--- src/rtl/conv_window_addr_gen_if.sv ---
// -----------------------------------------------------------------------------
// conv_window_addr_gen_if
// Address stream between the window address generator and the pixel-memory
// read port. The generator drives the master side and the memory reader
// consumes it through the slave side.
//
// Signals:
//   addr_valid  master -> slave  address is valid this cycle
//   address     master -> slave  pixel-memory read address (ADDR_SIZE bits)
//   win_last    master -> slave  address is the last tap of its window
//   ready_in    slave -> master  consumer accepts the current address
// -----------------------------------------------------------------------------
interface conv_window_addr_gen_if #(
  parameter int ADDR_SIZE = 8
);

  logic                 addr_valid;
  logic [ADDR_SIZE-1:0] address;
  logic                 win_last;
  logic                 ready_in;

  modport master (
    output addr_valid,
    output address,
    output win_last,
    input  ready_in
  );

  modport slave (
    input  addr_valid,
    input  address,
    input  win_last,
    output ready_in
  );

endinterface

--- src/rtl/conv_window_addr_gen.sv ---
// -----------------------------------------------------------------------------
// conv_window_addr_gen
// Walks a KERNEL_SIZE x KERNEL_SIZE window across an IMG_W x IMG_H row-major
// image with step STRIDE. One pixel address is emitted per kernel tap over a
// valid/ready handshake. Scan order is kc (fastest), kr, ox, oy. frame_done
// pulses for one cycle after the final tap has been accepted.
//
// Ports:
//   clk         rising-edge clock
//   rst         synchronous active-low reset
//   start       one-cycle frame request, honoured only while idle
//   base_addr   (only with CONV_ADDR_BASE_OFFSET_EN) offset added to every
//               address, sampled on the start cycle
//   frame_done  one-cycle pulse at the end of a frame
//   busy        high while a frame is running or finishing
//   bus         address stream (master side): addr_valid, address,
//               win_last out; ready_in in
//
// Optional feature macro: CONV_ADDR_BASE_OFFSET_EN
// -----------------------------------------------------------------------------
module conv_window_addr_gen #(
  parameter int IMG_W       = 16,
  parameter int IMG_H       = 16,
  parameter int KERNEL_SIZE = 3,
  parameter int STRIDE      = 1,
  parameter int ADDR_SIZE   = 8
) (
  input  logic                   clk,
  input  logic                   rst,
  input  logic                   start,
`ifdef CONV_ADDR_BASE_OFFSET_EN
  input  logic [ADDR_SIZE-1:0]   base_addr,
`endif
  output logic                   frame_done,
  output logic                   busy,
  conv_window_addr_gen_if.master bus
);

  localparam int OUT_W = (IMG_W - KERNEL_SIZE) / STRIDE + 1;
  localparam int OUT_H = (IMG_H - KERNEL_SIZE) / STRIDE + 1;

  // Counter widths never drop below one bit so degenerate sizes still elaborate.
  localparam int KW = (KERNEL_SIZE > 1) ? $clog2(KERNEL_SIZE) : 1;
  localparam int XW = (OUT_W > 1) ? $clog2(OUT_W) : 1;
  localparam int YW = (OUT_H > 1) ? $clog2(OUT_H) : 1;

  localparam logic [KW-1:0] K_LAST = KW'(KERNEL_SIZE - 1);
  localparam logic [XW-1:0] X_LAST = XW'(OUT_W - 1);
  localparam logic [YW-1:0] Y_LAST = YW'(OUT_H - 1);

  typedef enum logic [1:0] {
    IDLE,
    RUN,
    DONE
  } state_t;

  state_t               state_q, state_d;
  logic [KW-1:0]        kc_q, kc_d;
  logic [KW-1:0]        kr_q, kr_d;
  logic [XW-1:0]        ox_q, ox_d;
  logic [YW-1:0]        oy_q, oy_d;
  logic [ADDR_SIZE-1:0] addr_q, addr_d;
  logic                 win_last_q, win_last_d;
  logic [ADDR_SIZE-1:0] offset_d;

`ifdef CONV_ADDR_BASE_OFFSET_EN
  logic [ADDR_SIZE-1:0] base_q;

  // The offset is taken from base_addr on the accepted start and frozen for
  // the rest of the frame, so the first address already includes it.
  always_comb begin
    offset_d = base_q;
    if (state_q == IDLE && start) begin
      offset_d = base_addr;
    end
  end

  always_ff @(posedge clk) begin
    if (!rst) begin
      base_q <= '0;
    end else begin
      base_q <= offset_d;
    end
  end
`else
  always_comb begin
    offset_d = '0;
  end
`endif

  // Next-state and counter advance. In RUN, addr_valid is always high, so a
  // handshake is simply ready_in. The counters form a mixed-radix odometer;
  // the carry out of oy marks the final tap and ends the frame.
  always_comb begin
    state_d = state_q;
    kc_d    = kc_q;
    kr_d    = kr_q;
    ox_d    = ox_q;
    oy_d    = oy_q;
    unique case (state_q)
      IDLE: begin
        if (start) begin
          state_d = RUN;
          kc_d    = '0;
          kr_d    = '0;
          ox_d    = '0;
          oy_d    = '0;
        end
      end
      RUN: begin
        if (bus.ready_in) begin
          if (kc_q != K_LAST) begin
            kc_d = kc_q + 1'b1;
          end else begin
            kc_d = '0;
            if (kr_q != K_LAST) begin
              kr_d = kr_q + 1'b1;
            end else begin
              kr_d = '0;
              if (ox_q != X_LAST) begin
                ox_d = ox_q + 1'b1;
              end else begin
                ox_d = '0;
                if (oy_q != Y_LAST) begin
                  oy_d = oy_q + 1'b1;
                end else begin
                  oy_d    = '0;
                  state_d = DONE;
                end
              end
            end
          end
        end
      end
      DONE: begin
        state_d = IDLE;
      end
      default: begin
        state_d = IDLE;
      end
    endcase
  end

  // The address is computed from the next counter values so the registered
  // output lines up with the counters on the same edge; with ready_in low
  // the counters hold and so does the address.
  always_comb begin
    addr_d = ADDR_SIZE'((32'(oy_d) * 32'(STRIDE) + 32'(kr_d)) * 32'(IMG_W)
                        + 32'(ox_d) * 32'(STRIDE) + 32'(kc_d)) + offset_d;
    win_last_d = (state_d == RUN) && (kc_d == K_LAST) && (kr_d == K_LAST);
  end

  always_ff @(posedge clk) begin
    if (!rst) begin
      state_q    <= IDLE;
      kc_q       <= '0;
      kr_q       <= '0;
      ox_q       <= '0;
      oy_q       <= '0;
      addr_q     <= '0;
      win_last_q <= 1'b0;
    end else begin
      state_q    <= state_d;
      kc_q       <= kc_d;
      kr_q       <= kr_d;
      ox_q       <= ox_d;
      oy_q       <= oy_d;
      addr_q     <= addr_d;
      win_last_q <= win_last_d;
    end
  end

  assign bus.addr_valid = (state_q == RUN);
  assign bus.address    = addr_q;
  assign bus.win_last   = win_last_q;
  assign frame_done     = (state_q == DONE);
  assign busy           = (state_q != IDLE);

endmodule

--- src/flat_wrapper.sv ---
// flat-port wrapper written by rule: the top's interface ports become plain ports
module conv_window_addr_gen_flat 
#(
  parameter int IMG_W       = 16,
  parameter int IMG_H       = 16,
  parameter int KERNEL_SIZE = 3,
  parameter int STRIDE      = 1,
  parameter int ADDR_SIZE   = 8
)
  (clk, rst, start, frame_done, busy, bus_addr_valid, bus_address, bus_win_last, bus_ready_in);
  conv_window_addr_gen_if #(.ADDR_SIZE(ADDR_SIZE)) bus_i ();
  input  logic clk;
  input  logic rst;
  input  logic start;
  output logic frame_done;
  output logic busy;
  output wire logic [$bits(bus_i.addr_valid)-1:0] bus_addr_valid;
  output wire logic [$bits(bus_i.address)-1:0] bus_address;
  output wire logic [$bits(bus_i.win_last)-1:0] bus_win_last;
  input wire logic [$bits(bus_i.ready_in)-1:0] bus_ready_in;
  assign bus_addr_valid = bus_i.addr_valid;
  assign bus_address = bus_i.address;
  assign bus_win_last = bus_i.win_last;
  assign bus_i.ready_in = bus_ready_in;
  conv_window_addr_gen #(.IMG_W(IMG_W), .IMG_H(IMG_H), .KERNEL_SIZE(KERNEL_SIZE), .STRIDE(STRIDE), .ADDR_SIZE(ADDR_SIZE)) u_core (.clk(clk), .rst(rst), .start(start), .frame_done(frame_done), .busy(busy), .bus(bus_i));
endmodule
--- config.mk ---
export PLATFORM = asap7
export DESIGN_NAME = conv_window_addr_gen_flat
export DESIGN_NICKNAME = d
export VERILOG_FILES = /design/src/rtl/conv_window_addr_gen_if.sv /design/src/rtl/conv_window_addr_gen.sv /design/src/flat_wrapper.sv
export SDC_FILE = /design/constraint.sdc
export NUM_CORES = 1
export LEC_CHECK = 0
export BUFFER_PORTS_ARGS = -buffer_cell BUFx2_ASAP7_75t_R
export CORE_MARGIN = 1.5
export CORE_UTILIZATION = 50
export CORNER = TC
export CTS_CLUSTER_DIAMETER = 50
export DETAILED_ROUTE_END_ITERATION = 8
export GPL_TIMING_DRIVEN = 0
export HOLD_SLACK_MARGIN = 5.0
export PLACE_DENSITY = 0.67
export SYNTH_ARGS = -nofsm -noshare
export SYNTH_HDL_FRONTEND = slang
export SYNTH_SLANG_ARGS = --single-unit
--- constraint.sdc ---
# times in ps, capacitances in fF
create_clock -name clk -period 1275 [get_ports clk]
set_input_delay 255 -clock clk [delete_from_list [all_inputs] [get_ports clk]]
set_output_delay 255 -clock clk [all_outputs]
set_load 2 [all_outputs]
==> summary.md <==
| Metric | Value |
|---|---|
| CTS tree | done |
| Hold slack | 68.8 ps |
| CTS Hold Bufs | 0 |
| Clock Tree Buf Depth | 2 |
| I/O pin total | 16 |
| Reg area | 6.71 µm² |
| Post-synthesis area per instance | 0.121 µm² |
| WHS Endpoint | u_core.state_q[1]$_SDFF_PN0_ |
| Cell variety after synth | 34 |
| Number of global-route vias before repair | 1,395 |
| FFs w/ async S/R, synth | 0 |
| Worst-path fanout max | 6 |
| Placed cell area | 23.5 µm² |
| Reg2reg end | u_core.bus.address[5]$_SDFF_PN0_ |
| Ys flop type | DFFHQNx1 |
| Status | completed |
| Fin Clk Skew | 4.38 ps |
| Hold Path Stages | 1 |
| Layout cell share with drive strength beyond 1 | 0.363 |
| Cells after synthesis | 174 |
| CORE AREA | 40.2 µm² |
| Die H | 9.50 µm |
| Number of port buffers | 15 |
| Sequential share of the synthesized area | 0.318 |
| Clk pin slew, worst setup/hold paths | 41 ps |
| PwrDens | 1590 nW/µm² |
| P&R area growth vs syn | 13.5% |
| Wirelength per Cell | 1.56 µm |
| Minimum clock period | 584 ps |
| Share of the synthesized area in the top cell type | 0.318 |
| Largest net degree at the start of global routing | 14 |
| Final setup viols | 0 |
| WP data arrival | 621 ps |
| Setup TNS | 0 ps |
| Root Driver | BUFx2 |
| Die ar. | 90.2 µm² |
| Final ANT Viol Nets | 0 |
| Crit end category | flop |
| Vias per inst | 6.23 |
| Critical Path RT | 1312 ps |
| Fillers | 231 |
| R2R depth | 13 |
| GP Congestion | 0.513 |
| Fin cells | 239 |
| Hold_sp | u_core.oy_q[1]$_SDFF_PN0_ |
| Fin nets | 200 |
| Worst slew pin tran | 112 ps |
| Clock Sinks | 23 |
| Leak | 0.0229 µW |
| Die X | 9.50 µm |
| Number of remaining DRC errors | 0 |
| Tightest Hold Check Type | flop to flop |
| Startpoint of the worst register-to-register path | u_core.state_q[0]$_SDFF_PN0_ |
| Detailed placement HPWL | 303 µm |
| Final worst-path cycle share | 0.458 |
| Slew HR | 0.649 |
| Max Cap Viol | 0 |
| Final instance area | 24.0 µm² |
| Skew-Pair Late Insertion Delay | 50 ps |
| Wirelength, routed | 373 µm |
| Starting Density | 0.525 |
| First-pass GRT wire length | 627 µm |
| Peak Freq | 1710 MHz |
| Synthesis Warnings | 1 |
| Via count | 1,490 |
| CTS resizes | 0 |
| Gr ovfl total | 0 |
| FF-to-FF setup slack | 821 ps |
| CP Class | primary input to flop |
| CTS H-tree lvls | 1 |
| Diodes inserted | 0 |
| Area of the multi-input gates | 12.4 µm² |
| RSZ-0062 raised after global routing | false |
| Mapped Area | 21.1 µm² |
| Crit start category | primary input |
| Hold Vio Cnt, Final | 0 |
| Max-slew violations | 0 |
| TritonRoute pass-1 iters | 2 |
| Syn Nets | 180 |
| Clock buffer count from CTS | 3 |
| Synth area leader | DFFHQNx1 |
| Synth Register Bits | 23 |
| Initial drt markers | 15 |
| VDD IR-drop max | 0.643 mV |
| Placed insts | 235 |
| GRT Overall Usage | 0.0536 |
| Post-CTS Setup Bufs | 0 |
| Most frequent cells in the layout | 29 x INVx1, 23 x DFFHQNx1, 21 x BUFx2 |
| Commonest non-fill, non-tap cell in the layout | INVx1 |
| Row cnt | 23 |
| Main area contributors after synthesis | DFFHQNx1 32%, AND2x2 7.0%, AND3x1 6.6% |
-- per-layer routing --
metal / vias to the layer above / track usage / routed length [µm]
M1: 609 / - / -
M2: 798 / 0.117 / 150
M3: 71 / 0.112 / 185
M4: 12 / 0.0178 / 30
M5: 0 / 0.0109 / 6
M6: 0 / 0 / 0
M7: - / 0 / 0
-- worst max-delay path, cell delays in order --
cell and delay, ps:
BUFx2 24, INVx2 10, OR5x1 59, OR3x1 33, AND3x1 19, NOR2x1 22
FAx1 99, NAND2x1 38, OA31x2 35, NOR2x1 13, OAI21x1 13
-- state kept, by name (all words and copies together) (netlist names) --
signal and cells:
u_core.bus.address 8, u_core.bus.win_last 1, u_core.kc_q 2, u_core.kr_q 2, u_core.ox_q 4, u_core.oy_q 4
u_core.state_q 2
-- logic make-up after synthesis --
logic type | after synthesis | synth area share
compound gates | 28 | 0.163
xor+xnor | 7 | 0.0546
fa+ha+maj | 2 | 0.0193
buf+inv | 38 | 0.0960
flops | 23 | 0.318
simple gates | 76 | 0.349
-- area by class of cell --
| type | instances | share of cell area |
|---|---|---|
| flip-flops and latches | 23 | 0.280 |
| multi-input cells | 113 | 0.516 |
| inverters | 33 | 0.0633 |
| well taps | 46 | 0.0560 |
| plain buffers | 5 | 0.0213 |
| clock buffers | 4 | 0.0176 |
| repair buffers | 15 | 0.0456 |
-- worst max-delay path by stage --
| stage | startpoint | to | slack (ps) | depth (start not counted) |
|---|---|---|---|---|
| after floorplan | bus_ready_in | u_core.bus.address[7]$_SDFF_PN0_ | 690 | 10 |
| after global placement | bus_ready_in | u_core.bus.address[7]$_SDFF_PN0_ | 637 | 11 |
| after detailed placement | bus_ready_in | u_core.bus.address[7]$_SDFF_PN0_ | 632 | 11 |
| after CTS | bus_ready_in | u_core.bus.address[7]$_SDFF_PN0_ | 690 | 11 |
| after global routing | bus_ready_in | u_core.bus.address[7]$_SDFF_PN0_ | 676 | 11 |
| final | bus_ready_in | u_core.bus.address[7]$_SDFF_PN0_ | 691 | 11 |
-- through the flow --
step / setup WS [ps] / power [µW] / utilization
after floorplan: 690 / 25.7 / -
after global placement: 637 / 26.6 / 0.585
after detailed placement: 632 / 26.6 / 0.585
after CTS: 690 / 38.3 / 0.596
after global routing: 676 / 39.3 / 0.596
final: 691 / 38.2 / 0.596
-- report_power, final --
group | switching (µW) | total [µW] | internal (µW)
clock network | 6.86 | 12.6 | 5.73
logic | 2.35 | 4.00 | 1.64
registers | 0.219 | 21.6 | 21.4
total | 9.42 | 38.2 | 28.7
-- cell usage after synthesis, types with 2 or more instances --
master and n:
AND4x1 4, OAI21x1 3, INVx2 3, DFFHQNx1 23, OA211x2 4, AO32x1 2
NAND2x2 2, AO21x1 8, NOR2x1 10, OR3x1 3, NAND2x1 9, AND3x1 16
AND2x4 2, OR2x2 3, OA31x2 2, AOI21x1 2, INVx1 29, OR5x1 2
AND5x1 5, OA21x2 4, FAx1 2, BUFx2 3, OR4x1 2, BUFx6f 2
AND2x2 17, XNOR2x2 4
Power figures use the tool's default switching activity.
